==> config.mk <==
export PLATFORM = asap7
export DESIGN_NAME = branch_resolve_unit
export DESIGN_NICKNAME = d
export VERILOG_FILES = /design/src/rtl/branch_resolve_unit.sv
export SDC_FILE = /design/constraint.sdc
export NUM_CORES = 1
export LEC_CHECK = 0
export ABC_AREA = 1
export BUFFER_PORTS_ARGS = -buffer_cell BUFx3_ASAP7_75t_R
export CAP_MARGIN = 40
export CORE_MARGIN = 1.5
export CORE_UTILIZATION = 44
export CORNER = TC
export CTS_CLUSTER_DIAMETER = 8
export DETAILED_ROUTE_END_ITERATION = 10
export GPL_ROUTABILITY_DRIVEN = 0
export PLACE_DENSITY = 0.71
export SLEW_MARGIN = 0
export SYNTH_ARGS = -nofsm -noshare
export SYNTH_HDL_FRONTEND = slang
export SYNTH_SLANG_ARGS = --single-unit
==> constraint.sdc <==
# times in ps, capacitances in fF
create_clock -name clk -period 440 [get_ports clk]
set_input_delay 0 -clock clk [delete_from_list [all_inputs] [get_ports clk]]
set_output_delay 0 -clock clk [all_outputs]
set_load 2 [all_outputs]
==> src/rtl/branch_resolve_unit.sv <==
// branch_resolve_unit: matches issued branch predictions against resolved
// outcomes in issue order, trains the predictor, flushes on mispredict and
// keeps saturating accuracy statistics.
module branch_resolve_unit #(
    parameter int unsigned DEPTH          = 4,
    parameter int unsigned RECOVER_CYCLES = 2,
    parameter int unsigned CNT_W          = 16
) (
    input  logic                       clk,
    input  logic                       reset,
    input  logic                       pred_valid,
    input  logic                       pred_bit,
    output logic                       pred_ready,
    input  logic                       res_valid,
    input  logic                       res_taken,
    output logic                       upd_valid,
    output logic                       upd_taken,
    output logic                       mispredict,
    output logic [$clog2(DEPTH):0]     occupancy,
    output logic [CNT_W-1:0]           branch_count,
    output logic [CNT_W-1:0]           miss_count,
    output logic                       underflow_err
);

    localparam int unsigned PTR_W = $clog2(DEPTH);
    localparam int unsigned OCC_W = PTR_W + 1;
    localparam int unsigned RC_W  = $clog2(RECOVER_CYCLES + 1);

    typedef enum logic [0:0] {
        RUN     = 1'b0,
        RECOVER = 1'b1
    } state_t;

    state_t              state;
    logic [RC_W-1:0]     rec_cnt;
    logic [DEPTH-1:0]    fifo_mem;
    logic [PTR_W-1:0]    wr_ptr;
    logic [PTR_W-1:0]    rd_ptr;

    logic                push;
    logic                pop;
    logic                head_bit;
    logic                miss;

    // Handshake and resolve qualification; a miss only exists on a real pop.
    assign pred_ready = (state == RUN) && (occupancy < OCC_W'(DEPTH));
    assign push       = pred_valid && pred_ready;
    assign pop        = res_valid && (occupancy != '0);
    assign head_bit   = fifo_mem[rd_ptr];
    assign miss       = pop && (head_bit != res_taken);

    // Prediction storage; contents are meaningless beyond occupancy so no reset.
    always_ff @(posedge clk) begin
        if (push) begin
            fifo_mem[wr_ptr] <= pred_bit;
        end
    end

    // Pointers, occupancy, update pulses, statistics and the recovery FSM.
    always_ff @(posedge clk) begin
        if (reset) begin
            state         <= RUN;
            rec_cnt       <= '0;
            wr_ptr        <= '0;
            rd_ptr        <= '0;
            occupancy     <= '0;
            upd_valid     <= 1'b0;
            upd_taken     <= 1'b0;
            mispredict    <= 1'b0;
            underflow_err <= 1'b0;
            branch_count  <= '0;
            miss_count    <= '0;
        end else begin
            upd_valid  <= pop;
            upd_taken  <= pop ? res_taken : 1'b0;
            mispredict <= miss;

            if (res_valid && (occupancy == '0)) begin
                underflow_err <= 1'b1;
            end

            if (pop && (branch_count != {CNT_W{1'b1}})) begin
                branch_count <= branch_count + CNT_W'(1);
            end
            if (miss && (miss_count != {CNT_W{1'b1}})) begin
                miss_count <= miss_count + CNT_W'(1);
            end

            // A mispredict discards every queued prediction, including a same-cycle push.
            if (miss) begin
                wr_ptr    <= '0;
                rd_ptr    <= '0;
                occupancy <= '0;
            end else begin
                if (push) begin
                    wr_ptr <= wr_ptr + PTR_W'(1);
                end
                if (pop) begin
                    rd_ptr <= rd_ptr + PTR_W'(1);
                end
                case ({push, pop})
                    2'b10:   occupancy <= occupancy + OCC_W'(1);
                    2'b01:   occupancy <= occupancy - OCC_W'(1);
                    default: occupancy <= occupancy;
                endcase
            end

            case (state)
                RUN: begin
                    if (miss) begin
                        state   <= RECOVER;
                        rec_cnt <= RC_W'(RECOVER_CYCLES);
                    end
                end
                RECOVER: begin
                    rec_cnt <= rec_cnt - RC_W'(1);
                    if (rec_cnt == RC_W'(1)) begin
                        state <= RUN;
                    end
                end
                default: begin
                    state <= RUN;
                end
            endcase
        end
    end

endmodule

==> asap7_excerpts/config.mk <==
# Excerpt of asap7/config.mk
# The design's config.mk overrides what is set with ?=.
export DONT_USE_CELLS          = *x1p*_ASAP7* *xp*_ASAP7*
export DONT_USE_CELLS          += SDF* ICG*
export MIN_ROUTING_LAYER       ?= M2
export MIN_CLK_ROUTING_LAYER   ?= M4
export MAX_ROUTING_LAYER       ?= M7
==> asap7_excerpts/tech.lef <==
# Excerpt of asap7/lef/asap7_tech_1x_201209.lef
LAYER M1
  TYPE ROUTING ;
  DIRECTION VERTICAL ;
  PITCH 0.036 ;
  WIDTH 0.018 ;
END M1
LAYER M2
  TYPE ROUTING ;
  DIRECTION HORIZONTAL ;
  WIDTH 0.018 ;
  PITCH 0.045 0.036 ;
END M2
LAYER M3
  TYPE ROUTING ;
  DIRECTION VERTICAL ;
  PITCH 0.036 ;
  WIDTH 0.018 ;
END M3
LAYER M4
  TYPE ROUTING ;
  DIRECTION HORIZONTAL ;
  PITCH 0.048 ;
  WIDTH 0.024 ;
END M4
LAYER M5
  TYPE ROUTING ;
  DIRECTION VERTICAL ;
  PITCH 0.048 ;
  WIDTH 0.024 ;
END M5
LAYER M6
  TYPE ROUTING ;
  DIRECTION HORIZONTAL ;
  PITCH 0.064 ;
  WIDTH 0.032 ;
END M6
LAYER M7
  TYPE ROUTING ;
  DIRECTION VERTICAL ;
  PITCH 0.064 ;
  WIDTH 0.032 ;
  TYPE ROUTING ;
  DIRECTION VERTICAL ;
END M7
# Excerpt of asap7/lef/asap7sc7p5t_28_R_1x_220121a.lef
SITE asap7sc7p5t
  CLASS CORE ;
  SIZE 0.054 BY 0.270 ;
END asap7sc7p5t
==> asap7_excerpts/setRC.tcl <==
# Excerpt of asap7/setRC.tcl
# kohm/um and fF/um, for estimates until the routed wires are extracted.
set_layer_rc -layer M2 -resistance 4.62311E-02 -capacitance 1.84542E-01
set_layer_rc -layer M3 -resistance 3.63251E-02 -capacitance 1.53955E-01
set_layer_rc -layer M4 -resistance 2.03083E-02 -capacitance 1.89434E-01
set_layer_rc -layer M5 -resistance 1.93005E-02 -capacitance 1.71593E-01
set_layer_rc -layer M6 -resistance 1.18619E-02 -capacitance 1.76146E-01
set_layer_rc -layer M7 -resistance 1.25311E-02 -capacitance 1.47030E-01
set_wire_rc -signal -resistance 3.23151E-02 -capacitance 1.73323E-01
set_wire_rc -clock -resistance 5.13971E-02 -capacitance 1.44549E-01
==> asap7_excerpts/cells.lib <==
/* An excerpt, not the whole library; the values are those that the flow read. It holds, for a
   selection of cell families, the type with the most total area after synthesis of the first run.
   It also covers part of the worst setup path after layout of the first run. Some of that path's
   arcs have their delay table, in full. The other tables are samples, cut to their first index
   points. All files have the units and conditions of the first. Other cells, attributes and tables
   are omitted. */
/* asap7/lib/NLDM/asap7sc7p5t_AO_RVT_TT_nldm_211120.lib.gz */
library (asap7sc7p5t_AO_RVT_TT_nldm_211120) {
  delay_model : table_lookup;
  capacitive_load_unit (1,ff);
  leakage_power_unit : "1pW";
  time_unit : "1ps";
  voltage_unit : "1V";
  nom_temperature : 25;
  nom_voltage : 0.7;
  operating_conditions (PVT_0P7V_25C) {
    process : 1;
    temperature : 25;
    voltage : 0.7;
  }
  cell (AOI21x1_ASAP7_75t_R) {
    area : 0.11664;
    leakage_power () {
      value : 126.959;
    }
    pin (Y) {
      direction : output;
      function : "(!A1 * !B) + (!A2 * !B)";
    }
    pin (A1) {
      direction : input;
      capacitance : 1.11252;
      rise_capacitance : 1.09883;
      fall_capacitance : 1.11252;
    }
    pin (A2) {
      direction : input;
      capacitance : 0.963289;
      rise_capacitance : 0.963289;
      fall_capacitance : 0.962465;
    }
    pin (B) {
      direction : input;
      capacitance : 1.13437;
      rise_capacitance : 1.13437;
      fall_capacitance : 1.1324;
    }
  }
}
/* asap7/lib/NLDM/asap7sc7p5t_SEQ_RVT_TT_nldm_220123.lib */
library (asap7sc7p5t_SEQ_RVT_TT_nldm_220123) {
  power_lut_template (passive_power_template_7x1) {
    variable_1 : input_transition_time;
  }
  cell (DFFHQNx1_ASAP7_75t_R) {
    area : 0.2916;
    leakage_power () {
      value : 229.737;
    }
    pin (QN) {
      direction : output;
      function : "IQN";
    }
    pin (CLK) {
      direction : input;
      capacitance : 0.474736;
      rise_capacitance : 0.474467;
      fall_capacitance : 0.474736;
      internal_power () {
        when : "(!D * !QN)";
        fall_power (passive_power_template_7x1) {
          index_1 ("5, 10, 20");
          values ( \
            "0.573837, 0.570405, 0.564506" \
          );
        }
      }
    }
    pin (D) {
      direction : input;
      capacitance : 0.558822;
      rise_capacitance : 0.558822;
      fall_capacitance : 0.555706;
    }
    ff (IQN,IQNN) {
      clocked_on : "CLK";
      next_state : "!D";
    }
  }
}
/* asap7/lib/NLDM/asap7sc7p5t_SIMPLE_RVT_TT_nldm_211120.lib.gz */
library (asap7sc7p5t_SIMPLE_RVT_TT_nldm_211120) {
  lu_table_template (delay_template_7x7_x1) {
    variable_1 : input_net_transition;
    variable_2 : total_output_net_capacitance;
  }
  cell (NAND2x2_ASAP7_75t_R) {
    area : 0.1458;
    pin (Y) {
      direction : output;
      function : "(!A) + (!B)";
      timing () {
        related_pin : "A";
        timing_sense : negative_unate;
        timing_type : combinational;
        cell_rise (delay_template_7x7_x1) {
          index_1 ("5, 10, 20, 40, 80, 160, 320");
          index_2 ("1.44, 2.88, 5.76, 11.52, 23.04, 46.08, 92.16");
          values ( \
            "10.308, 13.3441, 19.0595, 30.568, 53.4593, 99.1586, 190.513", \
            "12.0015, 14.9962, 20.89, 32.3737, 55.2773, 100.898, 192.259", \
            "15.6461, 18.69, 24.5359, 36.0475, 58.9927, 104.532, 195.885", \
            "21.1904, 25.2834, 32.0861, 43.7188, 66.3631, 112.205, 203.298", \
            "28.903, 34.6813, 43.8463, 58.3173, 81.7271, 126.992, 217.873", \
            "40.2223, 47.9293, 60.3941, 80.5302, 110.895, 157.637, 248.58", \
            "56.9282, 67.1518, 84.3181, 111.403, 153.341, 214.891, 310.729" \
          );
        }
      }
    }
    pin (A) {
      direction : input;
      capacitance : 1.92205;
      rise_capacitance : 1.92205;
      fall_capacitance : 1.84754;
    }
    pin (B) {
      direction : input;
      capacitance : 2.03952;
      rise_capacitance : 2.03814;
      fall_capacitance : 2.03952;
    }
  }
  cell (NOR2x1_ASAP7_75t_R) {
    area : 0.08748;
    leakage_power () {
      value : 82.0628;
    }
    pin (Y) {
      direction : output;
      function : "(!A * !B)";
      timing () {
        related_pin : "A";
        timing_sense : negative_unate;
        timing_type : combinational;
        cell_fall (delay_template_7x7_x1) {
          index_1 ("5, 10, 20, 40, 80, 160, 320");
          index_2 ("0.72, 1.44, 2.88, 5.76, 11.52, 23.04, 46.08");
          values ( \
            "8.83461, 11.2902, 16.0554, 25.5098, 44.2262, 81.657, 156.35", \
            "10.4794, 12.9493, 17.715, 27.2421, 45.9406, 83.2895, 157.99", \
            "13.661, 16.4268, 21.2972, 30.6636, 49.3392, 86.7716, 161.498", \
            "18.1092, 21.9899, 28.065, 37.7846, 56.781, 93.8669, 168.34", \
            "24.4864, 29.4085, 37.7984, 50.833, 71.2877, 108.57, 182.611", \
            "33.0952, 39.8485, 51.2644, 69.1063, 96.1583, 137.733, 211.773", \
            "45.3213, 54.3711, 69.6452, 93.8672, 130.264, 186.34, 269.013" \
          );
        }
      }
    }
    pin (A) {
      direction : input;
      capacitance : 1.00136;
      rise_capacitance : 0.963743;
      fall_capacitance : 1.00136;
    }
    pin (B) {
      direction : input;
      capacitance : 1.01718;
      rise_capacitance : 1.01718;
      fall_capacitance : 1.01471;
    }
  }
}
The excerpt's cells in the synthesized netlist of the first run
{ "synth_cells_by_type": {"columns": ["cell", "count", "area_um2"], "rows": [
  ["DFFHQNx1", 50, 14.580],
  ["NOR2x1", 58, 5.074],
  ["AOI21x1", 30, 3.499],
  ["NAND2x2", 3, 0.437],
  ["types not in the excerpt (21)", 226, 21.389],
  ["total", 367, 44.979]
]} }

Worst setup path after layout of the first run, arc by arc
Loads are pin plus wire capacitance. Wire resistance can move a delay away from a plain table lookup.
{ "layout_launch": {"path_kind": "reg2reg", "launch_clock_arrival_ps": 59.1} }
{ "layout_path_arcs": {"columns": ["cell", "arc", "edge_in_out", "wire_delay_in_ps", "input_transition_ps", "load_cap_fF", "arc_delay_ps", "out_arrival_ps"], "rows": [
  ["DFFHQNx1", "CLK->QN", "rise->rise", 0.0, 47.9, 3.95, 76.3, 135.4],
  ["NOR2x1", "A->Y", "rise->fall", 0.4, 47.3, 4.10, 34.1, 169.9],
  ["NAND2x2", "A->Y", "fall->rise", 0.4, 40.3, 6.41, 33.1, 203.3],
  ["NOR2x2", "A->Y", "rise->fall", 1.2, 40.5, 8.14, 31.7, 236.3],
  ["NAND2x2", "B->Y", "fall->rise", 1.3, 39.0, 3.21, 23.1, 260.7],
  ["NOR2x2", "B->Y", "rise->fall", 0.2, 25.4, 18.32, 40.2, 301.0],
  ["INVx2", "A->Y", "fall->rise", 2.6, 74.2, 14.60, 57.2, 360.9],
  ["NAND3x1", "B->Y", "rise->fall", 2.0, 79.2, 1.14, 19.6, 382.5],
  ["AOI21x1", "A2->Y", "fall->rise", 0.1, 28.8, 0.59, 15.0, 397.6]
]} }
{ "layout_capture": {"arrival_ps": 397.7, "required_time_ps": 488.3, "slack_ps": 90.7} }

==> summary.md, run 1 <==
| Metric | Value |
|---|---|
| Pre-CTS WS | `93.57 ps` |
| Max transition margin | `43.01%` |
| Io pins | `46` |
| CTS tree | `done` |
| H-tree levels | `2` |
| Cell area after synthesis | `44.98 sq um` |
| Hold Path Cell Cnt | `5` |
| First-pass GRT wire length | `1.318 mm` |
| Sequential Area | `14.58 sq um` |
| Placed insts | `479` |
| Root buffer cell | `BUFx2` |
| Final Hold Viols | `0` |
| Worst slew pin tran | `182.4 ps` |
| Die width | `13.11 um` |
| Starting Density | `44.59%` |
| Die footprint | `171.9 sq um` |
| Required @ worst endpoint | `488 ps` |
| Final worst setup slack | `90.68 ps` |
| Clock Skews | `7.493 ps` |
| Initial DRC Count | `16` |
| Syn_nets | `373` |
| Post-synth top cells | `58 x NOR2x1, 50 x DFFHQNx1, 50 x INVx1` |
| Synth warn | `1` |
| Wire per inst | `1.527 um` |
| Ys flop type | `DFFHQNx1` |
| PnR Total Power | `0.4601 mW` |
| Filler cells | `559` |
| Fmax | `2863 MHz` |
| Status | `finished, final reports clean` |
| Top post-synthesis cells by area | `DFFHQNx1 32%, NOR2x1 11%, AOI21x1 7.8%` |
| # diodes | `0` |
| Most frequent cell after synthesis | `NOR2x1` |
| NetSw | `0.1759 mW` |
| Seq/Total Area, Yosys | `32.41%` |
| CTS Sinks | `50` |
| Worst min path class | `in -> reg` |
| Seq pwr share | `42.7%` |
| Mean Syn Cell Area | `0.1226 sq um` |
| Min Clock Period, post-route | `349.3 ps` |
| Sw Share | `38.22%` |
| Num CTS Buffers | `5` |
| Crit path kind | `reg -> reg` |
| CTS resizes | `0` |
| RSZ-0062 raised after global routing | `no` |
| Clock Pin Slew Worst Setup and Hold Paths | `49 ps` |
| DR vias/cell | `5.958` |
| Fraction of layout cells with a size suffix above 1 | `30.68%` |
| Vias in the first global route | `2926` |
| Internal Power | `0.2842 mW` |
| Max IR drop VDD | `0.002789 V` |
| Port Buffers | `45` |
| Fin crit share | `79.39%` |
| Nets@finish | `432` |
| Synth top area share | `32.41%` |
| Gr usage total | `5.674%` |
| #FFs+latches synth | `50` |
| Drt total wl | `765 um` |
| Distinct cells, synth | `25` |
| ANT nets after route | `0` |
| Core ar. | `100.9 sq um` |
| Fin Setup TNS | `0 ps` |
| Total grt overflow | `0` |
| Critical path startpoint category | `flip-flop` |
| Max-cap violations | `0` |
| Reg-to-reg slack, setup | `91 ps` |
| Pin count of the biggest net entering global routing | `18` |
| WHS Endpoint | `upd_taken$_SDFF_PP0_` |
| Reg-to-Reg Start | `miss_count[0]$_SDFFE_PP0P_` |
| Multi-input logic area | `26.48 sq um` |
| Area Overhead vs Synth | `16.08%` |
| Post-Layout Cell Count | `501` |
| Hold buffers post-CTS | `14` |
| Reg-to-Reg End | `miss_count[0]$_SDFFE_PP0P_` |
| Drt first pass iters | `2` |
| Worst reg2reg path depth | `8` |
| Post-synth ARST share | `0%` |
| Arr. time, crit path | `398 ps` |
| Die H | `13.11 um` |
| Vias | `2985` |
| Final Max Tran Viols | `0` |
| LEAKAGE | `47.78 nW` |
| Combinational share of power | `40.7%` |
| Clock network fraction of total power | `16.6%` |
| Worst-path maximum fanout | `14` |
| Hold_sp | `res_taken` |
| Setup crit end kind | `flip-flop` |
| DP Wirelength | `595.6 um` |
| Setup bufs post-CTS | `0` |
| # setup viols final | `0` |
| Syn Inst Count | `367` |
| Largest area contributor in the netlist | `DFFHQNx1` |
| Row Count | `37` |
| Worst skew pair latency | `60 ps` |
| CTS Buffer Depth | `2` |
| Post-route DRC | `0` |
| Power Dens Cells | `8813 mW/mm^2` |
==> flip-flops by register name, indices dropped and copies added (netlist names) <==
register / cells
rec_cnt: 2
underflow_err: 1
wr_ptr: 2
fifo_mem: 4
upd_taken: 1
state: 1
upd_valid: 1
rd_ptr: 2
occupancy: 3
branch_count: 16
mispredict: 1
miss_count: 16
==> worst max-delay path by stage <==
stage | start | end
after CTS | miss_count[0]$_SDFFE_PP0P_ | miss_count[0]$_SDFFE_PP0P_
after detailed placement | miss_count[0]$_SDFFE_PP0P_ | miss_count[3]$_SDFFE_PP0P_
after floorplan | miss_count[0]$_SDFFE_PP0P_ | miss_count[10]$_SDFFE_PP0P_
after global placement | miss_count[0]$_SDFFE_PP0P_ | miss_count[3]$_SDFFE_PP0P_
final | miss_count[0]$_SDFFE_PP0P_ | miss_count[0]$_SDFFE_PP0P_
after global routing | miss_count[0]$_SDFFE_PP0P_ | miss_count[6]$_SDFFE_PP0P_
==> critical path, cell delays in order (launching register included) <==
cell and delay, ps:
DFFHQNx1 76, NOR2x1 34, NAND2x2 33, NOR2x2 32, NAND2x2 23, NOR2x2 40, INVx2 57, NAND3x1 20
AOI21x1 15
==> layer usage <==
layer / track usage (%) / vias up / wire length [um]
M7: 0 / - / 0
M2: 12.33 / 1588 / 318
M3: 11.65 / 99 / 381
M4: 1.688 / 34 / 41
M5: 1.851 / 0 / 24
M6: 0 / 0 / 0
M1: - / 1264 / -
==> per-stage QoR <==
| step | hold slack, ps | area [sq um] | utilization, % |
|---|---|---|---|
| finish | 6.403 | 52.21 | 51.76 |
| global route | 1.808 | 52.21 | 51.76 |
| CTS | 4.428 | 52.21 | 51.76 |
| detailed placement | 27.94 | 50.34 | 49.91 |
| global placement | 27.80 | 50.34 | 49.91 |
| floorplan | -1.146 | 44.98 | - |
==> cells by family (layout without fill, tap and decap cells) <==
| kind of cell | after synthesis | after routing | synth area share [%] |
|---|---|---|---|
| XOR/XNOR | 17 | 17 | 6.062 |
| AO/OA/AOI/OAI | 77 | 77 | 19.45 |
| AND/OR/NAND/NOR | 151 | 151 | 33.35 |
| buffers and inverters | 72 | 132 | 8.720 |
| flip-flops | 50 | 50 | 32.41 |
==> placed cells by master, fill, tap and decap left out, types with 2 or more instances in the layout <==
master and count:
AND2x2 16, AND3x1 15, AND4x1 3, AO21x1 11
AOI21x1 30, BUFx10 2, BUFx2 19, BUFx3 48
DFFHQNx1 50, INVx1 50, INVx2 11, NAND2x1 32
NAND2x2 3, NAND3x1 15, NOR2x1 58, NOR2x2 4
NOR3x1 3, OA21x2 6, OAI21x1 28, XOR2x2 17
==> power groups by stage <==
stage / clock network, mW / registers [mW] / logic [mW]
after global placement: 0 / 0.203 / 0.183
after CTS: 0.0779 / 0.197 / 0.190
final: 0.0762 / 0.197 / 0.187
after detailed placement: 0 / 0.204 / 0.185
after floorplan: 0 / 0.200 / 0.157
after global routing: 0.0826 / 0.199 / 0.198
==> layout make-up <==
cell class | instances | share of cell area (%)
multi-input cells | 245 | 50.71
inverters | 62 | 5.613
flip-flops and latches | 50 | 27.93
repair buffers | 62 | 9.997
clock inverters | 1 | 0.1396
clock buffers | 7 | 1.480
well taps | 74 | 4.133
Note: power is estimated with default switching activity, not from simulation.
==> run 2, diff against run 1 <==
Clock period 440 ps to 330 ps, I/O delays scaled along.
==> run 2 against run 1 <==
Against the previous run: die area stayed put; critical endpoint is now miss_count[11]$_SDFFE_PP0P_; combinational power is 36% higher; via count is 0.70% higher; largest power group unchanged; routed wire length is 1.3% higher; clock skew is 0.89 ps lower.
==> summary.md, run 2 (synthesized netlist as in run 1, its figures left out) <==
| Metric | Value |
|---|---|
| Worst path most repeated cell | `OAI21x1` |
| DP Wirelength | `602.8 um (+1.2%)` |
| Fraction of layout cells with a size suffix above 1 | `30.84% (+0.16 points)` |
| Die footprint | `171.9 sq um (unchanged)` |
| CP bufs+invs | `2 (+1)` |
| CTS tree | `done` |
| Drt total wl | `775 um (+1.3%)` |
| Max transition margin | `50.09% (+7.1 points)` |
| Num CTS Buffers | `5 (unchanged)` |
| Total grt overflow | `0 (unchanged)` |
| Hold Path Cell Cnt | `4 (-1)` |
| Starting Density | `44.59% (unchanged)` |
| Vias | `3006 (+0.70%)` |
| Crit path kind | `reg -> reg` |
| Nets@finish | `433 (+0.23%)` |
| ANT nets after route | `0 (unchanged)` |
| CTS Sinks | `50 (unchanged)` |
| Hold_sp | `reset` |
| H-tree levels | `2 (unchanged)` |
| Worst skew pair latency | `60 ps (about the same)` |
| Worst slew pin tran | `159.7 ps (-22.67 ps)` |
| Worst reg2reg path depth | `8 (unchanged)` |
| Most frequent cells in the layout | `58 x NOR2x1, 52 x BUFx3, 50 x INVx1, 50 x DFFHQNx1, 32 x NAND2x1` |
| Reg-to-reg slack, setup | `18 ps (-72 ps)` |
| Drt first pass iters | `3 (+1)` |
| First-pass GRT wire length | `1.349 mm (+2.4%)` |
| Power Dens Cells | `11510 mW/mm^2 (+31%)` |
| Post-route DRC | `0 (unchanged)` |
| Seq pwr share | `43.7% (+1.0 points)` |
| Pin count of the biggest net entering global routing | `22 (+4)` |
| Clock network fraction of total power | `13.9% (-2.7 points)` |
| Finished Cell Area | `52.20 sq um (about the same)` |
| Root buffer cell | `BUFx2` |
| Worst min path class | `in -> reg` |
| Area Overhead vs Synth | `16.05% (about the same)` |
| RSZ-0062 raised after global routing | `no` |
| Clock Pin Slew Worst Setup and Hold Paths | `49 ps (about the same)` |
| Required @ worst endpoint | `373 ps (-116 ps)` |
| Min Clock Period, post-route | `311.7 ps (-37.66 ps)` |
| Internal Power | `0.3644 mW (+28%)` |
| Critical path startpoint category | `flip-flop` |
| Arr. time, crit path | `354 ps (-43 ps)` |
| Status | `finished, final reports clean` |
| Crit-path cells | `OAI21x1 > NOR2x2 > OAI21x1 > INVx2 > OAI21x1 > BUFx3 > NOR2x1 > AOI21x1` |
| Final Hold Viols | `0 (unchanged)` |
| Placed Area | `50.84 sq um (+0.98%)` |
| Post-Layout Cell Count | `502 (+0.20%)` |
| DR vias/cell | `5.988 (+0.50%)` |
| Reg-to-Reg Start | `rd_ptr[1]$_SDFFE_PP0P_` |
| Row Count | `37 (unchanged)` |
| Pre-CTS WS | `23.92 ps (-69.65 ps)` |
| Max IR drop VDD | `0.003431 V (+23%)` |
| Filler cells | `535 (-4.3%)` |
| Reg-to-Reg End | `miss_count[11]$_SDFFE_PP0P_` |
| Final worst setup slack | `18.35 ps (-72.34 ps)` |
| # setup viols final | `0 (unchanged)` |
| Hold slack | `4.381 ps (-2.022 ps)` |
| Commonest non-fill, non-tap cell in the layout | `NOR2x1` |
| NetSw | `0.2365 mW (+34%)` |
| Vias in the first global route | `2982 (+1.9%)` |
| Clock Skews | `6.601 ps (-0.8923 ps)` |
| Wire per inst | `1.544 um (+1.1%)` |
| Final Util | `51.74% (about the same)` |
| PnR Total Power | `0.6009 mW (+31%)` |
| LEAKAGE | `47.93 nW (+0.32%)` |
| Regs by FF count | `branch_count: 16 flops, miss_count: 16 flops, fifo_mem: 4 flops` |
| Final Max Tran Viols | `0 (unchanged)` |
| Fin Setup TNS | `0 ps (unchanged)` |
| CTS Buffer Depth | `2 (unchanged)` |
| Sw Share | `39.35% (+1.1 points)` |
| Combinational share of power | `42.4% (+1.7 points)` |
| Gr usage total | `5.760% (+0.086 points)` |
| Core ar. | `100.9 sq um (unchanged)` |
| Die H | `13.11 um (unchanged)` |
| Io pins | `46 (unchanged)` |
| Fmax | `3209 MHz (+12%)` |
| Cell family with most CP delay | `flip-flops` |
| Initial DRC Count | `50 (+34)` |
| WHS Endpoint | `branch_count[10]$_SDFFE_PP0P_` |
| Setup crit end kind | `flip-flop` |
| Fin crit share | `94.44% (+15 points)` |
| Max-cap violations | `0 (unchanged)` |
| # diodes | `0 (unchanged)` |
| Crit-path slowest cell | `DFFHQNx1` |
| Worst-path maximum fanout | `17 (+3)` |
| Die width | `13.11 um (unchanged)` |
| Port Buffers | `45 (unchanged)` |
| CTS resizes | `0 (unchanged)` |
| Placed insts | `484 (+1.0%)` |
| Critical Path Max Stage Delay | `96 ps (+20 ps)` |
## run 2: how the worst max path moves through the flow
stage,from,to,slack (ps),depth (start not counted)
after global routing,rd_ptr[1]$_SDFFE_PP0P_,miss_count[11]$_SDFFE_PP0P_,5,8
after global placement,rd_ptr[1]$_SDFFE_PP0P_,miss_count[11]$_SDFFE_PP0P_,29,8
after floorplan,miss_count[0]$_SDFFE_PP0P_,miss_count[10]$_SDFFE_PP0P_,49,9
after detailed placement,rd_ptr[1]$_SDFFE_PP0P_,miss_count[11]$_SDFFE_PP0P_,24,8
final,rd_ptr[1]$_SDFFE_PP0P_,miss_count[11]$_SDFFE_PP0P_,18,8
after CTS,rd_ptr[1]$_SDFFE_PP0P_,miss_count[11]$_SDFFE_PP0P_,16,8
## run 2: routing by layer
| metal | GRT usage, % | routed length, um | vias up | share of wire (%) |
|---|---|---|---|---|
| M1 | - | - | 1266 | - |
| M2 | 12.55 | 313 | 1598 | 40 |
| M3 | 11.88 | 393 | 107 | 51 |
| M4 | 1.666 | 43 | 35 | 5.5 |
| M5 | 1.828 | 25 | 0 | 3.2 |
| M6 | 0 | 0 | 0 | 0 |
| M7 | 0 | 0 | - | 0 |
## run 2: final cells by class
| cell class | count | area [sq um] | share of cell area, % |
|---|---|---|---|
| Timing Repair Buffer | 63 | 5.424 | 10.39 |
| Sequential cell | 50 | 14.58 | 27.93 |
| Clock inverter | 2 | 0.1458 | 0.2793 |
| Clock buffer | 6 | 0.4811 | 0.9218 |
| Inverter | 62 | 2.931 | 5.615 |
| Tap cell | 74 | 2.158 | 4.134 |
| Multi-Input combinational cell | 245 | 26.48 | 50.73 |
## run 2: timing repair
action	CTS	global route
hold buffers	10	0
endpoints found under the setup margin	0	0
hold endpoints to repair	24	0
setup buffers	0	0
## run 2: tightest hold or removal path, delay by kind of cell
family,cells,cell delay (ps)
buf+inv,3,68
compound gates,1,15
## run 2: power by group through the flow
| stage | registers, mW | clock network (mW) | logic, mW |
|---|---|---|---|
| 5_1_grt | 0.265 | 0.0893 | 0.270 |
| 4_1_cts | 0.263 | 0.0848 | 0.257 |
| 6_report | 0.263 | 0.0833 | 0.255 |
| 3_3_place_gp | 0.272 | 0 | 0.250 |
| 3_5_place_dp | 0.272 | 0 | 0.252 |
| 2_1_floorplan | 0.267 | 0 | 0.210 |
==> run 3, diff against run 2 <==
Settings changed: HOLD_SLACK_MARGIN set to 12.0.
==> run 3 against run 2 <==
Against the previous run: utilization is 0.43 points higher; sequential power hardly changed; largest cell class unchanged; first-iteration DRC count is 6.0% higher; largest power group unchanged; total power is 0.78% higher; setup slack better by 0.48 ps; highest routed layer unchanged.
==> summary.md, run 3 (synthesized netlist as in run 1, its figures left out) <==
| Metric | Value |
|---|---|
| Pin count of the biggest net entering global routing | `22 (unchanged)` |
| # setup viols final | `0 (unchanged)` |
| Critical path startpoint category | `flip-flop` |
| Hold_sp | `res_valid` |
| Area Overhead vs Synth | `17.02%` |
| Crit path kind | `reg -> reg` |
| Hold buffers post-CTS | `16 (+6)` |
| Worst-path maximum fanout | `17 (unchanged)` |
| Fin crit share | `94.29% (-0.15 points)` |
| Drt total wl | `778 um (+0.39%)` |
| Die width | `13.11 um (unchanged)` |
| Regs by FF count | `branch_count: 16 flops, miss_count: 16 flops, fifo_mem: 4 flops` |
| Gr usage total | `5.795% (+0.036 points)` |
| LEAKAGE | `48.35 nW (+0.87%)` |
| Pre-CTS WS | `23.92 ps (unchanged)` |
| Max IR drop VDD | `0.003475 V (+1.3%)` |
| Clock Pin Slew Worst Setup and Hold Paths | `45 ps (-4 ps)` |
| Power Dens Cells | `11510 mW/mm^2 (about the same)` |
| Die H | `13.11 um (unchanged)` |
| Worst slew pin tran | `157.0 ps (-2.749 ps)` |
| Worst reg2reg path depth | `8 (unchanged)` |
| Clock Skews | `6.711 ps (+0.1101 ps)` |
| CTS Buffer Depth | `2 (unchanged)` |
| Io pins | `46 (unchanged)` |
| Initial DRC Count | `53 (+6.0%)` |
| Commonest non-fill, non-tap cell in the layout | `NOR2x1` |
| RSZ-0062 raised after global routing | `no` |
| Setup crit end kind | `flip-flop` |
| DP Wirelength | `602.8 um (unchanged)` |
| Critical Path Max Stage Delay | `96 ps (about the same)` |
| Worst min path class | `in -> reg` |
| Port Buffers | `45 (unchanged)` |
| Fraction of layout cells with a size suffix above 1 | `31.80% (+0.96 points)` |
| Final Max Tran Viols | `0 (unchanged)` |
| Min Clock Period, post-route | `311.2 ps (-0.4819 ps)` |
| Setup bufs post-CTS | `0 (unchanged)` |
| Die footprint | `171.9 sq um (unchanged)` |
| First-pass GRT wire length | `1.360 mm (+0.82%)` |
| Starting Density | `44.59% (unchanged)` |
| Crit-path slowest cell | `DFFHQNx1` |
| Nets@finish | `439 (+1.4%)` |
| Status | `finished, final reports clean` |
| Hold slack | `18.99 ps (+14.61 ps)` |
| Root buffer cell | `BUFx2` |
| Post-Layout Cell Count | `508 (+1.2%)` |
| Core ar. | `100.9 sq um (unchanged)` |
| Placed insts | `484 (unchanged)` |
| Reg-to-Reg End | `miss_count[11]$_SDFFE_PP0P_` |
| Crit-path cells | `OAI21x1 > NOR2x2 > OAI21x1 > INVx2 > OAI21x1 > BUFx3 > NOR2x1 > AOI21x1` |
| Vias | `2999 (-0.23%)` |
| Worst path most repeated cell | `OAI21x1` |
| Post-route DRC | `0 (unchanged)` |
| # diodes | `0 (unchanged)` |
| Fin Setup TNS | `0 ps (unchanged)` |
| Most frequent cells in the layout | `58 x NOR2x1, 52 x BUFx3, 50 x INVx1, 50 x DFFHQNx1, 32 x NAND2x1` |
| Wire per inst | `1.531 um (-0.80%)` |
| Max-cap violations | `0 (unchanged)` |
| Hold Path Cell Cnt | `6 (+2)` |
| CTS resizes | `0 (unchanged)` |
| Fmax | `3214 MHz (+0.15%)` |
| Required @ worst endpoint | `373 ps (about the same)` |
| Reg-to-Reg Start | `rd_ptr[1]$_SDFFE_PP0P_` |
| Total grt overflow | `0 (unchanged)` |
| Max transition margin | `50.95% (+0.86 points)` |
| Row Count | `37 (unchanged)` |
| Arr. time, crit path | `354 ps (about the same)` |
| ANT nets after route | `0 (unchanged)` |
| WHS Endpoint | `upd_valid$_SDFF_PP0_` |
| Vias in the first global route | `2999 (+0.57%)` |
| Worst skew pair latency | `60 ps (about the same)` |
| CTS tree | `done` |
| H-tree levels | `2 (unchanged)` |
| Drt first pass iters | `3 (unchanged)` |
| CTS Sinks | `50 (unchanged)` |
| Final worst setup slack | `18.83 ps (+0.4819 ps)` |
| Final Hold Viols | `0 (unchanged)` |
| Reg-to-reg slack, setup | `19 ps (about the same)` |
| DR vias/cell | `5.904 (-1.4%)` |
| Num CTS Buffers | `5 (unchanged)` |
==> run 3: worst max-delay path, delay by kind of cell, from the launching register on <==
family / cells / cell delay [ps]
flops: 1 / 96
compound gates: 4 / 91
buf+inv: 2 / 58
simple gates: 2 / 48
==> run 3: power breakdown <==
group | internal [mW] | total (mW) | switching (mW)
combinational | 0.113 | 0.260 | 0.147
clock | 0.0236 | 0.0834 | 0.0598
sequential | 0.231 | 0.262 | 0.0311
==> run 3: worst max path at each step <==
| stage | end | slack (ps) | depth (start not counted) | startpoint |
|---|---|---|---|---|
| 6_report | miss_count[11]$_SDFFE_PP0P_ | 19 | 8 | rd_ptr[1]$_SDFFE_PP0P_ |
| 5_1_grt | miss_count[11]$_SDFFE_PP0P_ | 5 | 8 | rd_ptr[1]$_SDFFE_PP0P_ |
| 4_1_cts | miss_count[11]$_SDFFE_PP0P_ | 16 | 8 | rd_ptr[1]$_SDFFE_PP0P_ |
| 3_5_place_dp | miss_count[11]$_SDFFE_PP0P_ | 24 | 8 | rd_ptr[1]$_SDFFE_PP0P_ |
| 3_3_place_gp | miss_count[11]$_SDFFE_PP0P_ | 29 | 8 | rd_ptr[1]$_SDFFE_PP0P_ |
| 2_1_floorplan | miss_count[10]$_SDFFE_PP0P_ | 49 | 9 | miss_count[0]$_SDFFE_PP0P_ |
==> run 3: final cells by class <==
cell class,count,area [sq um]
Fill cell,536,48.25
Clock buffer,6,0.4811
Multi-Input combinational cell,245,26.48
Inverter,62,2.931
Tap cell,74,2.158
Clock inverter,2,0.1458
Sequential cell,50,14.58
Timing Repair Buffer,69,5.861
==> run 3: per-layer routing <==
metal  vias to the layer above  track usage, %  wire (um)
M7                           -               0          0
M1                        1278               -          -
M3                          97           12.03        399
M6                           0               0          0
M4                          33           1.621         40
M5                           0           1.758         23
M2                        1591           12.65        315
==> run 3: stage by stage <==
| stage | util (%) | power (mW) | area [sq um] |
|---|---|---|---|
| finish | 52.18 | 0.6056 | 52.63 |
| detailed placement | 50.40 | 0.5243 | 50.84 |
| CTS | 52.18 | 0.6096 | 52.63 |
| global placement | 50.40 | 0.5216 | 50.84 |
| floorplan | - | 0.4765 | 44.98 |
| global route | 52.18 | 0.6300 | 52.63 |
